--- config.mk ---
export PLATFORM = asap7
export DESIGN_NAME = imem_loader
export DESIGN_NICKNAME = d
export VERILOG_FILES = /design/src/rtl/imem_loader.sv
export SDC_FILE = /design/constraint.sdc
export NUM_CORES = 1
export LEC_CHECK = 0
export CAP_MARGIN = 20
export CORE_MARGIN = 1
export CORE_UTILIZATION = 35
export CORNER = TC
export CTS_CLUSTER_SIZE = 8
export DETAILED_ROUTE_END_ITERATION = 16
export DONT_BUFFER_PORTS = 1
export SLEW_MARGIN = 20
export SYNTH_ARGS = -nofsm -noshare
export SYNTH_HDL_FRONTEND = slang
export SYNTH_SLANG_ARGS = --single-unit
--- constraint.sdc ---
# times in ps, capacitances in fF
create_clock -name CLK -period 480 [get_ports CLK]
set_input_delay 96 -clock CLK [delete_from_list [all_inputs] [get_ports CLK]]
set_output_delay 96 -clock CLK [all_outputs]
set_load 2 [all_outputs]
--- src/rtl/imem_loader.sv ---
// Boot loader: packs a big-endian byte stream into 32-bit words and writes them
// to instruction memory from address 0, holding the CPU in reset until done.
module imem_loader #(
    parameter int WORDS = 64
) (
    input  logic        CLK,
    input  logic        RST_N,
    input  logic        START,
    input  logic [15:0] LEN,
    input  logic        BYTE_VALID,
    input  logic [7:0]  BYTE_DATA,
    output logic        BYTE_READY,
    output logic        WR_EN,
    output logic [31:0] WR_ADDR,
    output logic [31:0] WR_DATA,
    output logic        CPU_RST,
    output logic        BUSY,
    output logic        DONE
);

    localparam int CW = $clog2(WORDS + 1);

    typedef enum logic [1:0] {
        IDLE  = 2'd0,
        RECV  = 2'd1,
        WRITE = 2'd2,
        FIN   = 2'd3
    } state_t;

    state_t          state_reg;
    logic [23:0]     shift_reg;
    logic [1:0]      byte_cnt_reg;
    logic [CW-1:0]   word_cnt_reg;
    logic [CW-1:0]   len_reg;
    logic            byte_ready_reg;
    logic            wr_en_reg;
    logic [31:0]     wr_addr_reg;
    logic [31:0]     wr_data_reg;
    logic            cpu_rst_reg;
    logic            busy_reg;
    logic            done_reg;

    logic [CW-1:0]   eff_len;
    logic [CW-1:0]   word_cnt_inc;

    // The clamp keeps every write address inside the memory.
    always_comb begin
        eff_len      = (LEN > 16'(WORDS)) ? CW'(WORDS) : CW'(LEN);
        word_cnt_inc = word_cnt_reg + CW'(1);
    end

    always_ff @(posedge CLK) begin
        if (!RST_N) begin
            state_reg      <= IDLE;
            shift_reg      <= '0;
            byte_cnt_reg   <= '0;
            word_cnt_reg   <= '0;
            len_reg        <= '0;
            byte_ready_reg <= 1'b0;
            wr_en_reg      <= 1'b0;
            wr_addr_reg    <= '0;
            wr_data_reg    <= '0;
            cpu_rst_reg    <= 1'b1;
            busy_reg       <= 1'b0;
            done_reg       <= 1'b0;
        end else begin
            wr_en_reg <= 1'b0;
            case (state_reg)
                IDLE, FIN: begin
                    if (START) begin
                        len_reg      <= eff_len;
                        word_cnt_reg <= '0;
                        byte_cnt_reg <= '0;
                        wr_addr_reg  <= '0;
                        if (eff_len == '0) begin
                            state_reg      <= FIN;
                            byte_ready_reg <= 1'b0;
                            busy_reg       <= 1'b0;
                            done_reg       <= 1'b1;
                            cpu_rst_reg    <= 1'b0;
                        end else begin
                            state_reg      <= RECV;
                            byte_ready_reg <= 1'b1;
                            busy_reg       <= 1'b1;
                            done_reg       <= 1'b0;
                            cpu_rst_reg    <= 1'b1;
                        end
                    end
                end
                RECV: begin
                    if (BYTE_VALID && byte_ready_reg) begin
                        shift_reg    <= {shift_reg[15:0], BYTE_DATA};
                        byte_cnt_reg <= byte_cnt_reg + 2'd1;
                        if (byte_cnt_reg == 2'd3) begin
                            state_reg      <= WRITE;
                            byte_ready_reg <= 1'b0;
                            wr_en_reg      <= 1'b1;
                            wr_data_reg    <= {shift_reg, BYTE_DATA};
                            wr_addr_reg    <= 32'(word_cnt_reg) << 2;
                        end
                    end
                end
                WRITE: begin
                    word_cnt_reg <= word_cnt_inc;
                    byte_cnt_reg <= '0;
                    if (word_cnt_inc == len_reg) begin
                        state_reg   <= FIN;
                        busy_reg    <= 1'b0;
                        done_reg    <= 1'b1;
                        cpu_rst_reg <= 1'b0;
                    end else begin
                        state_reg      <= RECV;
                        byte_ready_reg <= 1'b1;
                    end
                end
                default: state_reg <= IDLE;
            endcase
        end
    end

    assign BYTE_READY = byte_ready_reg;
    assign WR_EN      = wr_en_reg;
    assign WR_ADDR    = wr_addr_reg;
    assign WR_DATA    = wr_data_reg;
    assign CPU_RST    = cpu_rst_reg;
    assign BUSY       = busy_reg;
    assign DONE       = done_reg;

endmodule

--- asap7_excerpts/config.mk ---
# Some lines of asap7/config.mk
# The design's config.mk overrides what is set with ?=.
export DONT_USE_CELLS          = *x1p*_ASAP7* *xp*_ASAP7*
export DONT_USE_CELLS          += SDF* ICG*
export IO_PLACER_H             ?= M4
export IO_PLACER_V             ?= M5
export PLACE_DENSITY ?= 0.60
export MIN_ROUTING_LAYER       ?= M2
export MIN_CLK_ROUTING_LAYER   ?= M4
export MAX_ROUTING_LAYER       ?= M7
--- asap7_excerpts/tech.lef ---
# Some lines of asap7/lef/asap7_tech_1x_201209.lef
LAYER M2
  TYPE ROUTING ;
  DIRECTION HORIZONTAL ;
  WIDTH 0.018 ;
  PITCH 0.045 0.036 ;
END M2
LAYER M3
  TYPE ROUTING ;
  DIRECTION VERTICAL ;
  PITCH 0.036 ;
  WIDTH 0.018 ;
END M3
LAYER M4
  TYPE ROUTING ;
  DIRECTION HORIZONTAL ;
  PITCH 0.048 ;
  WIDTH 0.024 ;
END M4
LAYER M5
  TYPE ROUTING ;
  DIRECTION VERTICAL ;
  PITCH 0.048 ;
  WIDTH 0.024 ;
END M5
LAYER M6
  TYPE ROUTING ;
  DIRECTION HORIZONTAL ;
  PITCH 0.064 ;
  WIDTH 0.032 ;
END M6
LAYER M7
  TYPE ROUTING ;
  DIRECTION VERTICAL ;
  PITCH 0.064 ;
  WIDTH 0.032 ;
  TYPE ROUTING ;
  DIRECTION VERTICAL ;
END M7
# Some lines of asap7/lef/asap7sc7p5t_28_R_1x_220121a.lef
SITE asap7sc7p5t
  CLASS CORE ;
  SIZE 0.054 BY 0.270 ;
END asap7sc7p5t
--- asap7_excerpts/setRC.tcl ---
# Some lines of asap7/setRC.tcl
# Resistance in kohm and capacitance in fF, per um of wire. Final timing uses extracted values instead.
set_layer_rc -layer M2 -resistance 4.62311E-02 -capacitance 1.84542E-01
set_layer_rc -layer M3 -resistance 3.63251E-02 -capacitance 1.53955E-01
set_layer_rc -layer M4 -resistance 2.03083E-02 -capacitance 1.89434E-01
set_layer_rc -layer M5 -resistance 1.93005E-02 -capacitance 1.71593E-01
set_layer_rc -layer M6 -resistance 1.18619E-02 -capacitance 1.76146E-01
set_layer_rc -layer M7 -resistance 1.25311E-02 -capacitance 1.47030E-01
set_wire_rc -signal -resistance 3.23151E-02 -capacitance 1.73323E-01
set_wire_rc -clock -resistance 5.13971E-02 -capacitance 1.44549E-01
--- asap7_excerpts/cells.lib ---
/* Excerpt of the cell library that the flow read, with its values unchanged. It holds, for a
   selection of cell families, the type with the most instances after synthesis of the first run. It
   also covers part of the worst setup path after synthesis of the first run. Delay tables are given
   for some arcs of that path. Of an arc's conditions, only those that set its delay on the path are
   kept. The other tables are samples, cut to their first index points. Units and nominal
   conditions, the same in each file, are given once. Other cells, attributes and tables are
   omitted. */
/* asap7/lib/NLDM/asap7sc7p5t_INVBUF_RVT_TT_nldm_220122.lib.gz */
library (asap7sc7p5t_INVBUF_RVT_TT_nldm_211120) {
  delay_model : table_lookup;
  capacitive_load_unit (1,ff);
  leakage_power_unit : "1pW";
  time_unit : "1ps";
  voltage_unit : "1V";
  nom_temperature : 25;
  nom_voltage : 0.7;
  operating_conditions (PVT_0P7V_25C) {
    process : 1;
    temperature : 25;
    voltage : 0.7;
  }
  cell (INVx1_ASAP7_75t_R) {
    area : 0.04374;
    leakage_power () {
      value : 51.1588;
    }
    pin (Y) {
      direction : output;
      function : "!A";
    }
    pin (A) {
      direction : input;
      capacitance : 0.619928;
    }
  }
}
/* asap7/lib/NLDM/asap7sc7p5t_OA_RVT_TT_nldm_211120.lib.gz */
library (asap7sc7p5t_OA_RVT_TT_nldm_211120) {
  lu_table_template (delay_template_7x7_x1) {
    variable_1 : input_net_transition;
    variable_2 : total_output_net_capacitance;
  }
  cell (OA211x2_ASAP7_75t_R) {
    area : 0.11664;
    pin (Y) {
      direction : output;
      function : "(A1 * B * C) + (A2 * B * C)";
      timing () {
        related_pin : "B";
        timing_sense : positive_unate;
        timing_type : combinational;
        when : "(A1 * !A2 * C)";
        cell_rise (delay_template_7x7_x1) {
          index_1 ("5, 10, 20, 40, 80, 160, 320");
          index_2 ("1.44, 2.88, 5.76, 11.52, 23.04, 46.08, 92.16");
          values ( \
            "26.8818, 31.0281, 37.9467, 50.1632, 73.3095, 118.95, 209.947", \
            "28.1596, 32.3016, 39.224, 51.4423, 74.5994, 120.24, 211.237", \
            "30.5514, 34.6914, 41.607, 53.8302, 76.9886, 122.632, 213.629", \
            "35.2752, 39.3389, 46.2939, 58.5393, 81.6918, 127.335, 218.341", \
            "41.9264, 46.1961, 53.2508, 65.6439, 88.9359, 134.556, 225.561", \
            "51.2386, 55.7007, 62.8966, 75.3575, 98.6888, 144.629, 235.633", \
            "61.6495, 66.6284, 74.2375, 86.9493, 110.284, 155.894, 247.075" \
          );
        }
      }
    }
    pin (A1) {
      direction : input;
      capacitance : 0.488092;
    }
    pin (A2) {
      direction : input;
      capacitance : 0.516908;
    }
    pin (B) {
      direction : input;
      capacitance : 0.393812;
    }
    pin (C) {
      direction : input;
      capacitance : 0.404454;
    }
  }
  cell (OA21x2_ASAP7_75t_R) {
    area : 0.10206;
    leakage_power () {
      value : 177.822;
    }
    pin (Y) {
      direction : output;
      function : "(A1 * B) + (A2 * B)";
    }
    pin (A1) {
      direction : input;
      capacitance : 0.554684;
    }
    pin (A2) {
      direction : input;
      capacitance : 0.584891;
    }
    pin (B) {
      direction : input;
      capacitance : 0.572654;
    }
  }
}
/* asap7/lib/NLDM/asap7sc7p5t_SEQ_RVT_TT_nldm_220123.lib */
library (asap7sc7p5t_SEQ_RVT_TT_nldm_220123) {
  power_lut_template (passive_power_template_7x1) {
    variable_1 : input_transition_time;
  }
  cell (DFFHQNx1_ASAP7_75t_R) {
    area : 0.2916;
    leakage_power () {
      value : 229.737;
    }
    pin (QN) {
      direction : output;
      function : "IQN";
    }
    pin (CLK) {
      direction : input;
      capacitance : 0.474736;
      internal_power () {
        when : "(!D * !QN)";
        fall_power (passive_power_template_7x1) {
          index_1 ("5, 10, 20");
          values ( \
            "0.573837, 0.570405, 0.564506" \
          );
        }
      }
    }
    pin (D) {
      direction : input;
      capacitance : 0.558822;
    }
    ff (IQN,IQNN) {
      clocked_on : "CLK";
      next_state : "!D";
    }
  }
}
/* asap7/lib/NLDM/asap7sc7p5t_SIMPLE_RVT_TT_nldm_211120.lib.gz */
library (asap7sc7p5t_SIMPLE_RVT_TT_nldm_211120) {
  lu_table_template (delay_template_7x7_x1) {
    variable_1 : input_net_transition;
    variable_2 : total_output_net_capacitance;
  }
  cell (NAND2x1_ASAP7_75t_R) {
    area : 0.08748;
    pin (Y) {
      direction : output;
      function : "(!A) + (!B)";
      timing () {
        related_pin : "B";
        timing_sense : negative_unate;
        timing_type : combinational;
        cell_rise (delay_template_7x7_x1) {
          index_1 ("5, 10, 20, 40, 80, 160, 320");
          index_2 ("0.72, 1.44, 2.88, 5.76, 11.52, 23.04, 46.08");
          values ( \
            "8.419, 11.4826, 17.3441, 28.825, 51.5979, 97.0323, 187.847", \
            "10.162, 13.1686, 19.0423, 30.5922, 53.3917, 98.8044, 189.635", \
            "13.3084, 16.7799, 22.6515, 34.1504, 57.0868, 102.469, 193.251", \
            "17.7759, 22.5123, 29.8862, 41.8162, 64.6018, 110.272, 200.694", \
            "24.1527, 30.6965, 40.686, 55.8825, 79.3889, 124.63, 215.237", \
            "33.4962, 42.2914, 56.0224, 77.1194, 108.249, 155.287, 246.146", \
            "47.5216, 58.9688, 78.0247, 106.629, 149.89, 212.137, 307.112" \
          );
        }
      }
    }
    pin (A) {
      direction : input;
      capacitance : 0.990183;
    }
    pin (B) {
      direction : input;
      capacitance : 0.990331;
    }
  }
  cell (OR4x1_ASAP7_75t_R) {
    area : 0.10206;
    pin (Y) {
      direction : output;
      function : "(A) + (B) + (C) + (D)";
      timing () {
        related_pin : "D";
        timing_sense : positive_unate;
        timing_type : combinational;
        cell_fall (delay_template_7x7_x1) {
          index_1 ("5, 10, 20, 40, 80, 160, 320");
          index_2 ("0.72, 1.44, 2.88, 5.76, 11.52, 23.04, 46.08");
          values ( \
            "36.674, 40.7448, 47.3437, 58.3922, 78.1093, 115.792, 190.54", \
            "37.6846, 41.7428, 48.3407, 59.393, 79.099, 116.809, 191.546", \
            "39.549, 43.6281, 50.2253, 61.2706, 80.98, 118.685, 193.412", \
            "42.9612, 47.0284, 53.5922, 64.6341, 84.3385, 122.039, 196.768", \
            "47.8582, 52.0525, 58.8766, 70.0989, 89.9795, 127.712, 202.461", \
            "54.7942, 59.236, 66.3184, 77.8726, 98.0583, 136.125, 210.858", \
            "65.7483, 70.5089, 78.165, 90.1969, 110.737, 148.931, 224.166" \
          );
        }
      }
    }
    pin (A) {
      direction : input;
      capacitance : 0.596175;
    }
    pin (B) {
      direction : input;
      capacitance : 0.551855;
    }
    pin (C) {
      direction : input;
      capacitance : 0.547777;
    }
    pin (D) {
      direction : input;
      capacitance : 0.567232;
    }
  }
}
After elaboration in Yosys (flattened, before gate mapping)
Cells that the tools add are included.
{ "word_totals": {"mem_count": 0, "mem_bits_ro": 0, "output_inout_bits": 69, "reg_bits": 111, "latch_bits": 0, "wordCells": 70, "ram_bits": 0, "inputBits": 28} }
{ "classes": {"n_div": 0, "n_mul": 0, "bitwise_logic": 0, "n_mux": 29, "shift": 0, "addsub": 2, "n_eq_ne": 10, "magnitude_cmp": 1, "n_reduce_logical": 16} }
{ "ops": {"columns": ["op", "count"], "rows": [
  ["2-to-1 mux 32 bit", 3],
  ["one-hot mux 32 bit (2 select lines)", 1],
  ["> comparator 16 x 7 -> 1 bit (second input constant)", 1],
  ["2-to-1 mux 2 bit", 7],
  ["2-to-1 mux 7 bit", 2],
  ["one-hot mux 7 bit (2 select lines)", 1],
  ["one-hot mux 2 bit (3 select lines)", 2],
  ["AND reduction 3 bit", 4],
  ["2-to-1 mux 1 bit", 10],
  ["!= test 2 bit (second input constant)", 5],
  ["AND reduction 2 bit", 4],
  ["AND reduction 4 bit", 2],
  ["adder 7 x 1 -> 7 bit (second input constant)", 1],
  ["equality test 7 bit", 1],
  ["logical NOT 7 bit", 1],
  ["equality test 2 bit (second input constant)", 3],
  ["one-hot mux 1 bit (2 select lines)", 2],
  ["nonzero test 2 bit", 2],
  ["one-hot mux 1 bit (3 select lines)", 1],
  ["adder 2 x 1 -> 2 bit (second input constant)", 1],
  ["equality test 2 x 1 -> 1 bit (second input constant)", 1],
  ["logical NOT 2 bit", 1],
  ["OR reduction 2 bit", 1],
  ["logical AND 1 bit", 1]
]} }

Longest topological paths before layout
Gate-level depths: netlist of the first run.
{ "logic_depth": {"ltp_word": 6, "ltp_mapped": 7, "mapped_depth_nobuf": 5} }

Worst setup path after synthesis of the first run
OpenSTA, ideal clock, no wires.
{ "synth_timing": {"path_kind": "in2reg", "start": "in BYTE_VALID", "end": "reg wr_data_reg[24] (netlist: WR_DATA[24])", "t_arrival_ps": 273.5, "path_stages": 7, "path_slack_ps": 186.4, "setup_ps": 20.1, "n_path_buf": 2, "path_cell_list": "INVx1 OR4x1 OR2x2 BUFx3 BUFx2 NAND2x1 OA211x2"} }
{ "synth_between": {"elab_chain_cells": 2} }
{ "synth_lines": {"columns": ["element", "line_no", "rtl"], "rows": [
  ["start: declaration", "10", "input logic BYTE_VALID,"],
  ["logical AND 1 bit", "91", "if (BYTE_VALID && byte_ready_reg) begin"],
  ["AND reduction 3 bit (no line)", null, null],
  ["end signal: assignment", "98", "wr_data_reg <= {shift_reg, BYTE_DATA};"],
  ["end: declaration", "38", "logic [31:0] wr_data_reg;"]
]} }
Every way passes these cells.
A chain may end at the register's enable or synchronous reset.

Worst setup path after layout of the first run
{ "layout_timing": {"start": "reg state_reg[1]", "end": "reg wr_data_reg[31] (netlist: WR_DATA[31])"} }
{ "layout_between": {"elab_chain_cells": 2} }
{ "layout_lines": {"columns": ["element", "line_no", "rtl"], "rows": [
  ["start: declaration", "30", "state_t state_reg;"],
  ["start signal: assignment", "54", "state_reg <= IDLE;"],
  ["start signal: assignment", "76", "state_reg <= FIN;"],
  ["start signal: assignment", "82", "state_reg <= RECV;"],
  ["equality test 2 x 1 -> 1 bit", "68", "case (state_reg)"],
  ["AND reduction 3 bit (no line)", null, null]
]} }
Every way passes these cells.

Use of the excerpt's cells after synthesis of the first run
{ "synth_cell_usage": {"columns": ["cell_type", "count", "total_area_um2"], "rows": [
  ["DFFHQNx1", 86, 25.078],
  ["INVx1", 81, 3.543],
  ["OA21x2", 67, 6.838],
  ["OA211x2", 37, 4.316],
  ["NAND2x1", 36, 3.149],
  ["OR4x1", 2, 0.204],
  ["other types (32)", 163, 16.300],
  ["all cells", 472, 59.428]
]} }

Worst setup path after synthesis of the first run, arc by arc
OpenSTA, ideal clock, no wires.
{ "synth_path_start": {"path_kind": "in2reg", "input_arrival_ps": 96.0} }
{ "synth_arcs": {"columns": ["cell_type", "pins", "edge_in_out", "in_slew_ps", "fanout", "output_load_fF", "cell_delay_ps", "t_out_ps"], "rows": [
  ["INVx1", "A to Y", "rise to fall", 0.0, 1, 0.57, 3.8, 99.8],
  ["OR4x1", "D to Y", "fall to fall", 4.8, 6, 3.19, 48.5, 148.3],
  ["OR2x2", "B to Y", "fall to fall", 30.8, 1, 0.63, 28.6, 176.9],
  ["BUFx3", "A to Y", "fall to fall", 9.0, 10, 6.35, 24.7, 201.6],
  ["BUFx2", "A to Y", "fall to fall", 18.7, 10, 6.25, 32.4, 234.0],
  ["NAND2x1", "B to Y", "fall to rise", 25.3, 1, 0.39, 12.8, 246.7],
  ["OA211x2", "B to Y", "rise to rise", 14.8, 1, 0.56, 26.8, 273.5]
]} }
{ "synth_path_end": {"t_arrival_ps": 273.5, "required_time_ps": 459.9, "path_slack_ps": 186.4} }

==> results.sh, run 1 <==
export IMPL_outcome="finished clean"
export IMPL_drive_above_1_share_pct=34.1
export IMPL_p_seq_share_pct=53.9
export IMPL_drt_iter0_markers=113
export IMPL_drc=0
export IMPL_worst_pin_slew_ps=174
export IMPL_critPathArrivalTime_ps=424
export IMPL_endpoint_kind="flip-flop"
export IMPL_finalNonFillerCells=554
export IMPL_max_vdd_ir_drop_mv=1.71
export IMPL_dp_hpwl_um=755
export IMPL_row_count=47
export IMPL_finalClockSkew_ps=5.35
export IMPL_grt_max_degree=85
export IMPL_clkTransAtPathRegs_ps=29
export IMPL_synth_area_um2=59.4
export IMPL_hold_buffers=0
export IMPL_htreeDepth=3
export IMPL_place_congestion=0.514
export IMPL_cts_sinks=86
export IMPL_syn_inst=472
export IMPL_place_inst=538
export IMPL_final_core_util_pct=37.3
export IMPL_synth_ff_latch_count=86
export IMPL_area_growth_pct=3.26
export IMPL_grt_usage_pct=5.74
export IMPL_final_nets=483
export IMPL_maxCapViolations=0
export IMPL_power_internal_uw=307
export IMPL_finalWirelength_um=1050
export IMPL_post_cts_setup_buffers=0
export IMPL_grt_overflow=0
export IMPL_cts_buffers=9
export IMPL_p_leak_nw=55.0
export IMPL_final_max_slew_violation_count=0
export IMPL_cts_resized=0
export IMPL_p_sw_uw=105
export IMPL_avgRoutedWirePerCell_um=1.90
export IMPL_initial_utilization_pct=36.1
export IMPL_clk_latency_ps=66
export IMPL_antenna_left=0
export IMPL_relSlewSlack_pct=45.7
export IMPL_p_clk_share_pct=36.8
export IMPL_reg2reg_slack_ps=109
export IMPL_dr_pass1_iters=4
export IMPL_fin_crit_ps=371
export IMPL_cts_tree="done"
export IMPL_route_vias_total=3596
export IMPL_worstPathMaxFanout=37
export IMPL_criticalPathCategory="flip-flop to flip-flop"
export IMPL_hold_viol=0
export IMPL_rsz0062_at_grt="false"
export IMPL_p_per_area_nw_per_um2=6710
export IMPL_io_pins=97
export IMPL_tns_ps=0
export IMPL_largest_register_ffs=32
export IMPL_cp_start_kind="flip-flop"
export IMPL_fin_crit_sh_pct=77.3
export IMPL_die_area_um2=226
export IMPL_clockBufferDepth=2
export IMPL_setup_viol=0
export IMPL_hp_class="input port to flip-flop"
export IMPL_swShare_pct=25.5
export IMPL_cp_data_required_time_ps=533
export IMPL_fmax_ghz=2.70
export IMPL_ys_seq_area_share_pct=42.2
export IMPL_coreArea_um2=164
export IMPL_die_height_um=15.0
export IMPL_pwr_share_comb_pct=9.4
export IMPL_antennaDiodeCount=0
export IMPL_grt_pass1_vias=3473
export IMPL_grt_first_pass_wirelength_um=1660
export IMPL_yosysUniqueCellTypes=38
export IMPL_avgSynthCellArea_um2=0.126
export IMPL_synth_warnings=1
export IMPL_avgViaCountPerCell=6.49
export IMPL_cts_root_buf="BUFx4"
export IMPL_fillerInstances=801
export IMPL_portBuffers=0
export IMPL_die_w_um=15.0
==> Yosys cell counts <==
| cell | instances | share of area (%) |
|---|---|---|
| XOR2x2 | 2 | 0.54 |
| BUFx4f | 1 | 0.20 |
| AO21x1 | 4 | 0.59 |
| MAJx2 | 1 | 0.22 |
| AO31x2 | 2 | 0.79 |
| OR5x2 | 1 | 0.22 |
| OR5x1 | 5 | 0.98 |
| BUFx6f | 1 | 0.25 |
| AND3x1 | 15 | 2.2 |
| OR3x1 | 8 | 1.2 |
| AOI21x1 | 5 | 0.98 |
| OR2x2 | 3 | 0.44 |
| AOI211x1 | 2 | 0.59 |
| OR4x2 | 1 | 0.20 |
| AND3x2 | 1 | 0.17 |
| XNOR2x2 | 8 | 2.2 |
| NAND3x1 | 1 | 0.27 |
| OA211x2 | 37 | 7.3 |
| DFFHQNx1 | 86 | 42 |
| AND2x2 | 12 | 1.8 |
| NAND2x1 | 36 | 5.3 |
| OR4x1 | 2 | 0.34 |
| NOR2x2 | 1 | 0.25 |
| XNOR2x1 | 2 | 0.59 |
| AO221x1 | 1 | 0.25 |
| OAI21x1 | 3 | 0.59 |
| OA21x2 | 67 | 12 |
| INVx1 | 81 | 6.0 |
| AO221x2 | 1 | 0.27 |
| BUFx3 | 4 | 0.59 |
| INVx2 | 1 | 0.098 |
| AND4x1 | 3 | 0.52 |
| OA31x2 | 1 | 0.37 |
| TIELOx1 | 1 | 0.074 |
| NOR2x1 | 16 | 2.4 |
| OAI22x1 | 6 | 1.5 |
| BUFx2 | 48 | 5.9 |
| AND5x1 | 2 | 0.39 |
==> cell usage in the layout, fill, tap and decap left out, drive strengths merged, types with 4 or more instances in the layout <==
master / netlist / layout
DFFHQN: 86 / 86
INV: 82 / 86
OA21: 67 / 67
OA211: 37 / 37
NAND2: 36 / 36
TIELO: 1 / 25
NOR2: 17 / 17
AND3: 16 / 16
BUF: 54 / 14
AND2: 12 / 12
XNOR2: 10 / 10
OR3: 8 / 8
OAI22: 6 / 6
OR5: 6 / 6
AOI21: 5 / 5
AO21: 4 / 4
==> stage by stage <==
stage               hold WS, ps  worst slack (ps)  instance area, um^2  total power, mW
floorplan                  67.5               186                 60.5            0.274
global placement           71.4               107                 59.3            0.269
detailed placement         71.4              98.8                 59.3            0.270
CTS                        39.0              97.8                 61.4            0.415
global route               36.7              85.8                 61.4            0.424
finish                     41.9               109                 61.4            0.412
==> area by class of cell <==
class,instances,area [um^2],share of cell area (%)
clock buffer,12,1.68,2.73
clock inverter,4,0.408,0.665
inverter,82,3.60,5.87
multi-input combinational,249,26.6,43.3
sequential,86,25.1,40.9
tap,94,2.74,4.47
tie,25,1.09,1.78
timing repair buffer,2,0.175,0.285
==> critical path, stage by stage (launching register included) <==
cell	delay, ps
DFFHQNx1	68
INVx1	42
OR4x1	49
OR2x2	66
INVx2	82
OA211x2	45
==> worst paths after layout <==
path                start            to  cells past startpoint
max          state_reg[1]   WR_DATA[31]                      5
min          BYTE_DATA[4]  shift_reg[4]                      1
max reg2reg  state_reg[1]   WR_DATA[31]                      5
min reg2reg    WR_ADDR[6]    WR_ADDR[6]                      2
==> power groups by stage <==
stage / clock network, mW / logic [mW] / registers [mW]
finish: 0.152 / 0.0385 / 0.222
global route: 0.161 / 0.0409 / 0.222
CTS: 0.154 / 0.0387 / 0.222
detailed placement: 0 / 0.0385 / 0.231
global placement: 0 / 0.0382 / 0.231
floorplan: 0 / 0.0442 / 0.230
==> cell families after synthesis <==
kind of cell,after synthesis,share of synthesized area [%]
buffers and inverters,136,13.0
XOR/XNOR,12,3.29
flip-flops,86,42.2
AND/OR/NAND/NOR,107,16.6
AO/OA/AOI/OAI,129,24.7
other,1,0.0736
adder cells (fa/ha/maj),1,0.221
==> per-layer routing <==
metal / global-route usage (%) / vias to the layer above / wire (um)
M7: 0 / - / 0
M6: 0 / 0 / 0
M5: 2.97 / 0 / 73
M4: 2.84 / 61 / 97
M3: 9.91 / 176 / 450
M2: 12.7 / 1895 / 430
M1: - / 1464 / -
(Power assumes the default switching activity.)
==> run 2, diff against run 1 <==
==> constraint.sdc (replaced) <==
# times in ps, capacitances in fF
create_clock -name CLK -period 380 [get_ports CLK]
set_input_delay 76 -clock CLK [delete_from_list [all_inputs] [get_ports CLK]]
set_output_delay 76 -clock CLK [all_outputs]
set_load 2 [all_outputs]
==> results.sh, run 2 (same netlist as run 1, synthesis figures left out) <==
export IMPL_outcome="finished clean"
export IMPL_setup_viol=0
export IMPL_grt_pass1_vias=3443
export IMPL_finalClockSkew_ps=4.47
export IMPL_cts_sinks=86
export IMPL_dp_worst_setup_slack_ps=76.4
export IMPL_clockBufferDepth=2
export IMPL_io_pins=97
export IMPL_layout_common_cells="86 x DFFHQNx1, 81 x INVx1, 67 x OA21x2"
export IMPL_finalWirelength_um=1040
export IMPL_drive_above_1_share_pct=34.3
export IMPL_final_nets=485
export IMPL_worst_pin_slew_ps=157
export IMPL_place_congestion=0.512
export IMPL_fin_crit_ps=301
export IMPL_rsz0062_at_grt="false"
export IMPL_route_vias_total=3620
export IMPL_post_cts_setup_buffers=0
export IMPL_grt_max_degree=85
export IMPL_area_growth_pct=2.85
export IMPL_dr_pass1_iters=3
export IMPL_worst_slack_ps=79.4
export IMPL_final_common_cell="DFFHQNx1"
export IMPL_cts_root_buf="BUFx4"
export IMPL_initial_utilization_pct=36.1
export IMPL_p_leak_nw=54.8
export IMPL_cp_start_kind="flip-flop"
export IMPL_row_count=47
export IMPL_antenna_left=0
export IMPL_tns_ps=0
export IMPL_die_height_um=15.0
export IMPL_maxCapViolations=0
export IMPL_p_per_area_nw_per_um2=7990
export IMPL_avgViaCountPerCell=6.52
export IMPL_worstPathMaxFanout=10
export IMPL_clk_latency_ps=65
export IMPL_power_uw=489
export IMPL_antennaDiodeCount=0
export IMPL_cts_resized=0
export IMPL_dp_hpwl_um=747
export IMPL_coreArea_um2=164
export IMPL_drt_iter0_markers=75
export IMPL_fin_crit_sh_pct=79.1
export IMPL_criticalPathCategory="flip-flop to flip-flop"
export IMPL_drc=0
export IMPL_cts_buffers=9
export IMPL_cp_data_required_time_ps=432
export IMPL_critPathArrivalTime_ps=353
export IMPL_portBuffers=0
export IMPL_clkTransAtPathRegs_ps=27
export IMPL_die_w_um=15.0
export IMPL_cts_tree="done"
export IMPL_final_max_slew_violation_count=0
export IMPL_avgRoutedWirePerCell_um=1.87
export IMPL_hold_buffers=0
export IMPL_max_vdd_ir_drop_mv=2.08
export IMPL_relSlewSlack_pct=50.9
export IMPL_hold_viol=0
export IMPL_htreeDepth=3
export IMPL_die_area_um2=226
export IMPL_largest_register_ffs=32
export IMPL_grt_first_pass_wirelength_um=1670
export IMPL_grt_overflow=0
export IMPL_hp_class="input port to flip-flop"
export IMPL_hold_ws_ps=22.8
export IMPL_grt_usage_pct=5.75
export IMPL_endpoint_kind="flip-flop"
export IMPL_fmax_ghz=3.33
## run 2: final timing paths
kind	startpoint	slack (ps)	depth (start not counted)	to
setup reg to reg	word_cnt_reg[1]	79	5	state_reg[1]
setup / recovery	word_cnt_reg[1]	79	5	state_reg[1]
hold reg to reg	WR_ADDR[4]	70	2	WR_ADDR[4]
hold / removal	BYTE_DATA[4]	23	1	shift_reg[4]
## run 2: power breakdown
group / total, mW / switching, mW / internal (mW)
Clock: 0.159 / 0.0943 / 0.0642
Sequential: 0.280 / 0.00452 / 0.275
Combinational: 0.0504 / 0.0284 / 0.0219
## run 2: layout make-up
cell class / instances / area [um^2]
inverters: 82 / 3.60
clock buffers: 11 / 1.24
repair buffers: 4 / 0.408
fillers: 791 / 103
multi-input cells: 249 / 26.6
tie cells: 25 / 1.09
well taps: 94 / 2.74
flip-flops and latches: 86 / 25.1
clock inverters: 4 / 0.365
## run 2: critical path: stages (launching register included)
cell	delay [ps]
DFFHQNx1	86
OR5x2	79
XNOR2x1	18
AND3x1	32
AND3x2	39
AO221x2	32
## run 2: metal layers
layer	vias to the layer above	routed length (um)	track usage, %
M1	1468	-	-
M2	1903	450	13.5
M3	182	432	9.79
M4	67	84	2.45
M5	0	69	2.77
M6	0	0	0
M7	-	0	0
## run 2: stage by stage
| step | util [%] | cell area, um^2 | instances |
|---|---|---|---|
| after floorplan | - | 60.5 | 496 |
| after global placement | 36.2 | 59.5 | 540 |
| after detailed placement | 36.2 | 59.5 | 540 |
| after CTS | 37.2 | 61.1 | 555 |
| after global routing | 37.2 | 61.1 | 555 |
| final | 37.2 | 61.1 | 555 |
==> run 3, diff against run 2 <==
==> constraint.sdc (replaced) <==
# times in ps, capacitances in fF
create_clock -name CLK -period 307 [get_ports CLK]
set_input_delay 61.4 -clock CLK [delete_from_list [all_inputs] [get_ports CLK]]
set_output_delay 61.4 -clock CLK [all_outputs]
set_load 2 [all_outputs]
==> results.sh, run 3 (same netlist as run 1, synthesis figures left out) <==
export IMPL_outcome="finished clean"
export IMPL_hp_class="input port to flip-flop"
export IMPL_setup_viol=0
export IMPL_grt_overflow=0
export IMPL_wl_m3_um=468
export IMPL_final_core_util_pct=37.4
export IMPL_rsz0062_at_grt="false"
export IMPL_largest_register_ffs=32
export IMPL_grt_usage_pct=5.87
export IMPL_m4WireLength_um=99
export IMPL_p_per_area_nw_per_um2=9620
export IMPL_finalClockSkew_ps=3.66
export IMPL_cp_start_kind="flip-flop"
export IMPL_grt_first_pass_wirelength_um=1700
export IMPL_die_area_um2=226
export IMPL_fin_crit_ps=294
export IMPL_grt_max_degree=85
export IMPL_hold_path_startpoint="BYTE_DATA[6]"
export IMPL_row_count=47
export IMPL_worstPathMaxFanout=8
export IMPL_route_vias_total=3678
export IMPL_fin_crit_sh_pct=95.8
export IMPL_cts_tree="done"
export IMPL_clkTransAtPathRegs_ps=27
export IMPL_antennaDiodeCount=0
export IMPL_final_common_cell="DFFHQNx1"
export IMPL_clockBufferDepth=2
export IMPL_dr_pass1_iters=4
export IMPL_criticalPathCategory="flip-flop to flip-flop"
export IMPL_startpoint="word_cnt_reg[2]"
export IMPL_fillerInstances=809
export IMPL_dp_hpwl_um=765
export IMPL_avgRoutedWirePerCell_um=1.91
export IMPL_fmax_ghz=3.40
export IMPL_grt_pass1_vias=3547
export IMPL_multiInputGateArea_um2=26.6
export IMPL_cts_buffers=9
export IMPL_wl_m2_um=435
export IMPL_layout_common_cells="86 x DFFHQNx1, 81 x INVx1, 67 x OA21x2"
export IMPL_p_leak_nw=55.9
export IMPL_finalWirelength_um=1070
export IMPL_post_cts_setup_buffers=0
export IMPL_io_pins=97
export IMPL_maxCapViolations=0
export IMPL_cts_sinks=86
export IMPL_tns_ps=0
export IMPL_r2r_start="word_cnt_reg[2]"
export IMPL_endpoint_kind="flip-flop"
export IMPL_hold_viol=0
export IMPL_clk_latency_ps=65
export IMPL_relSlewSlack_pct=68.4
export IMPL_power_uw=592
export IMPL_place_congestion=0.528
export IMPL_max_vdd_ir_drop_mv=2.29
export IMPL_initial_utilization_pct=36.1
export IMPL_antenna_left=0
export IMPL_hold_buffers=0
export IMPL_worst_pin_slew_ps=101
export IMPL_htreeDepth=3
export IMPL_die_w_um=15.0
export IMPL_final_max_slew_violation_count=0
export IMPL_drive_above_1_share_pct=35.3
export IMPL_cts_root_buf="BUFx4"
export IMPL_die_height_um=15.0
export IMPL_register_area_um2=25.1
export IMPL_critPathArrivalTime_ps=347
export IMPL_area_growth_pct=3.58
export IMPL_coreArea_um2=164
export IMPL_portBuffers=0
export IMPL_avgViaCountPerCell=6.54
export IMPL_cp_data_required_time_ps=360
export IMPL_place_inst=547
export IMPL_drc=0
export IMPL_cts_resized=0
export IMPL_drt_iter0_markers=66
export IMPL_finalNonFillerCells=562
export IMPL_final_nets=492
[run 3: report_power, final]
| group | internal [mW] | switching (mW) |
|---|---|---|
| Clock | 0.0646 | 0.119 |
| Combinational | 0.0274 | 0.0357 |
| Sequential | 0.340 | 0.00530 |
[run 3: worst max-delay path: stages, from the launching register on]
cell	delay, ps
DFFHQNx1	83
OR5x2	75
XNOR2x1	18
AND3x1	32
AND3x2	39
AO221x2	33
[run 3: through the flow]
stage                     hold WS [ps]  setup slack [ps]  area (um^2)
after floorplan                   67.5              30.2         60.5
after global placement            70.1              17.2         60.1
after detailed placement          70.6              14.1         60.1
after CTS                         4.69              13.9         61.6
after global routing              1.37              5.65         61.6
final                             8.08              13.0         61.6
[run 3: area by class of cell]
class                   count  area share (%)
inverters                  82            5.85
repair buffers             11            1.66
multi-input cells         249            43.2
well taps                  94            4.45
tie cells                  25            1.78
clock buffers              10            1.61
clock inverters             5           0.711
flip-flops and latches     86            40.7
[run 3: layer usage]
| layer | GRT usage, % | share of wire, % | up-vias |
|---|---|---|---|
| M1 | - | - | 1481 |
| M2 | 12.8 | 41 | 1930 |
| M3 | 10.5 | 44 | 198 |
| M4 | 2.97 | 9.2 | 69 |
| M5 | 2.66 | 6.4 | 0 |
| M6 | 0 | 0 | 0 |
| M7 | 0 | 0 | - |
[run 3: path summary, 6_finish.rpt]
kind / to / slack (ps) / depth (start not counted)
max: state_reg[1] / 13 / 5
min: shift_reg[6] / 8 / 1
max reg2reg: state_reg[1] / 13 / 5
min reg2reg: WR_ADDR[3] / 70 / 2
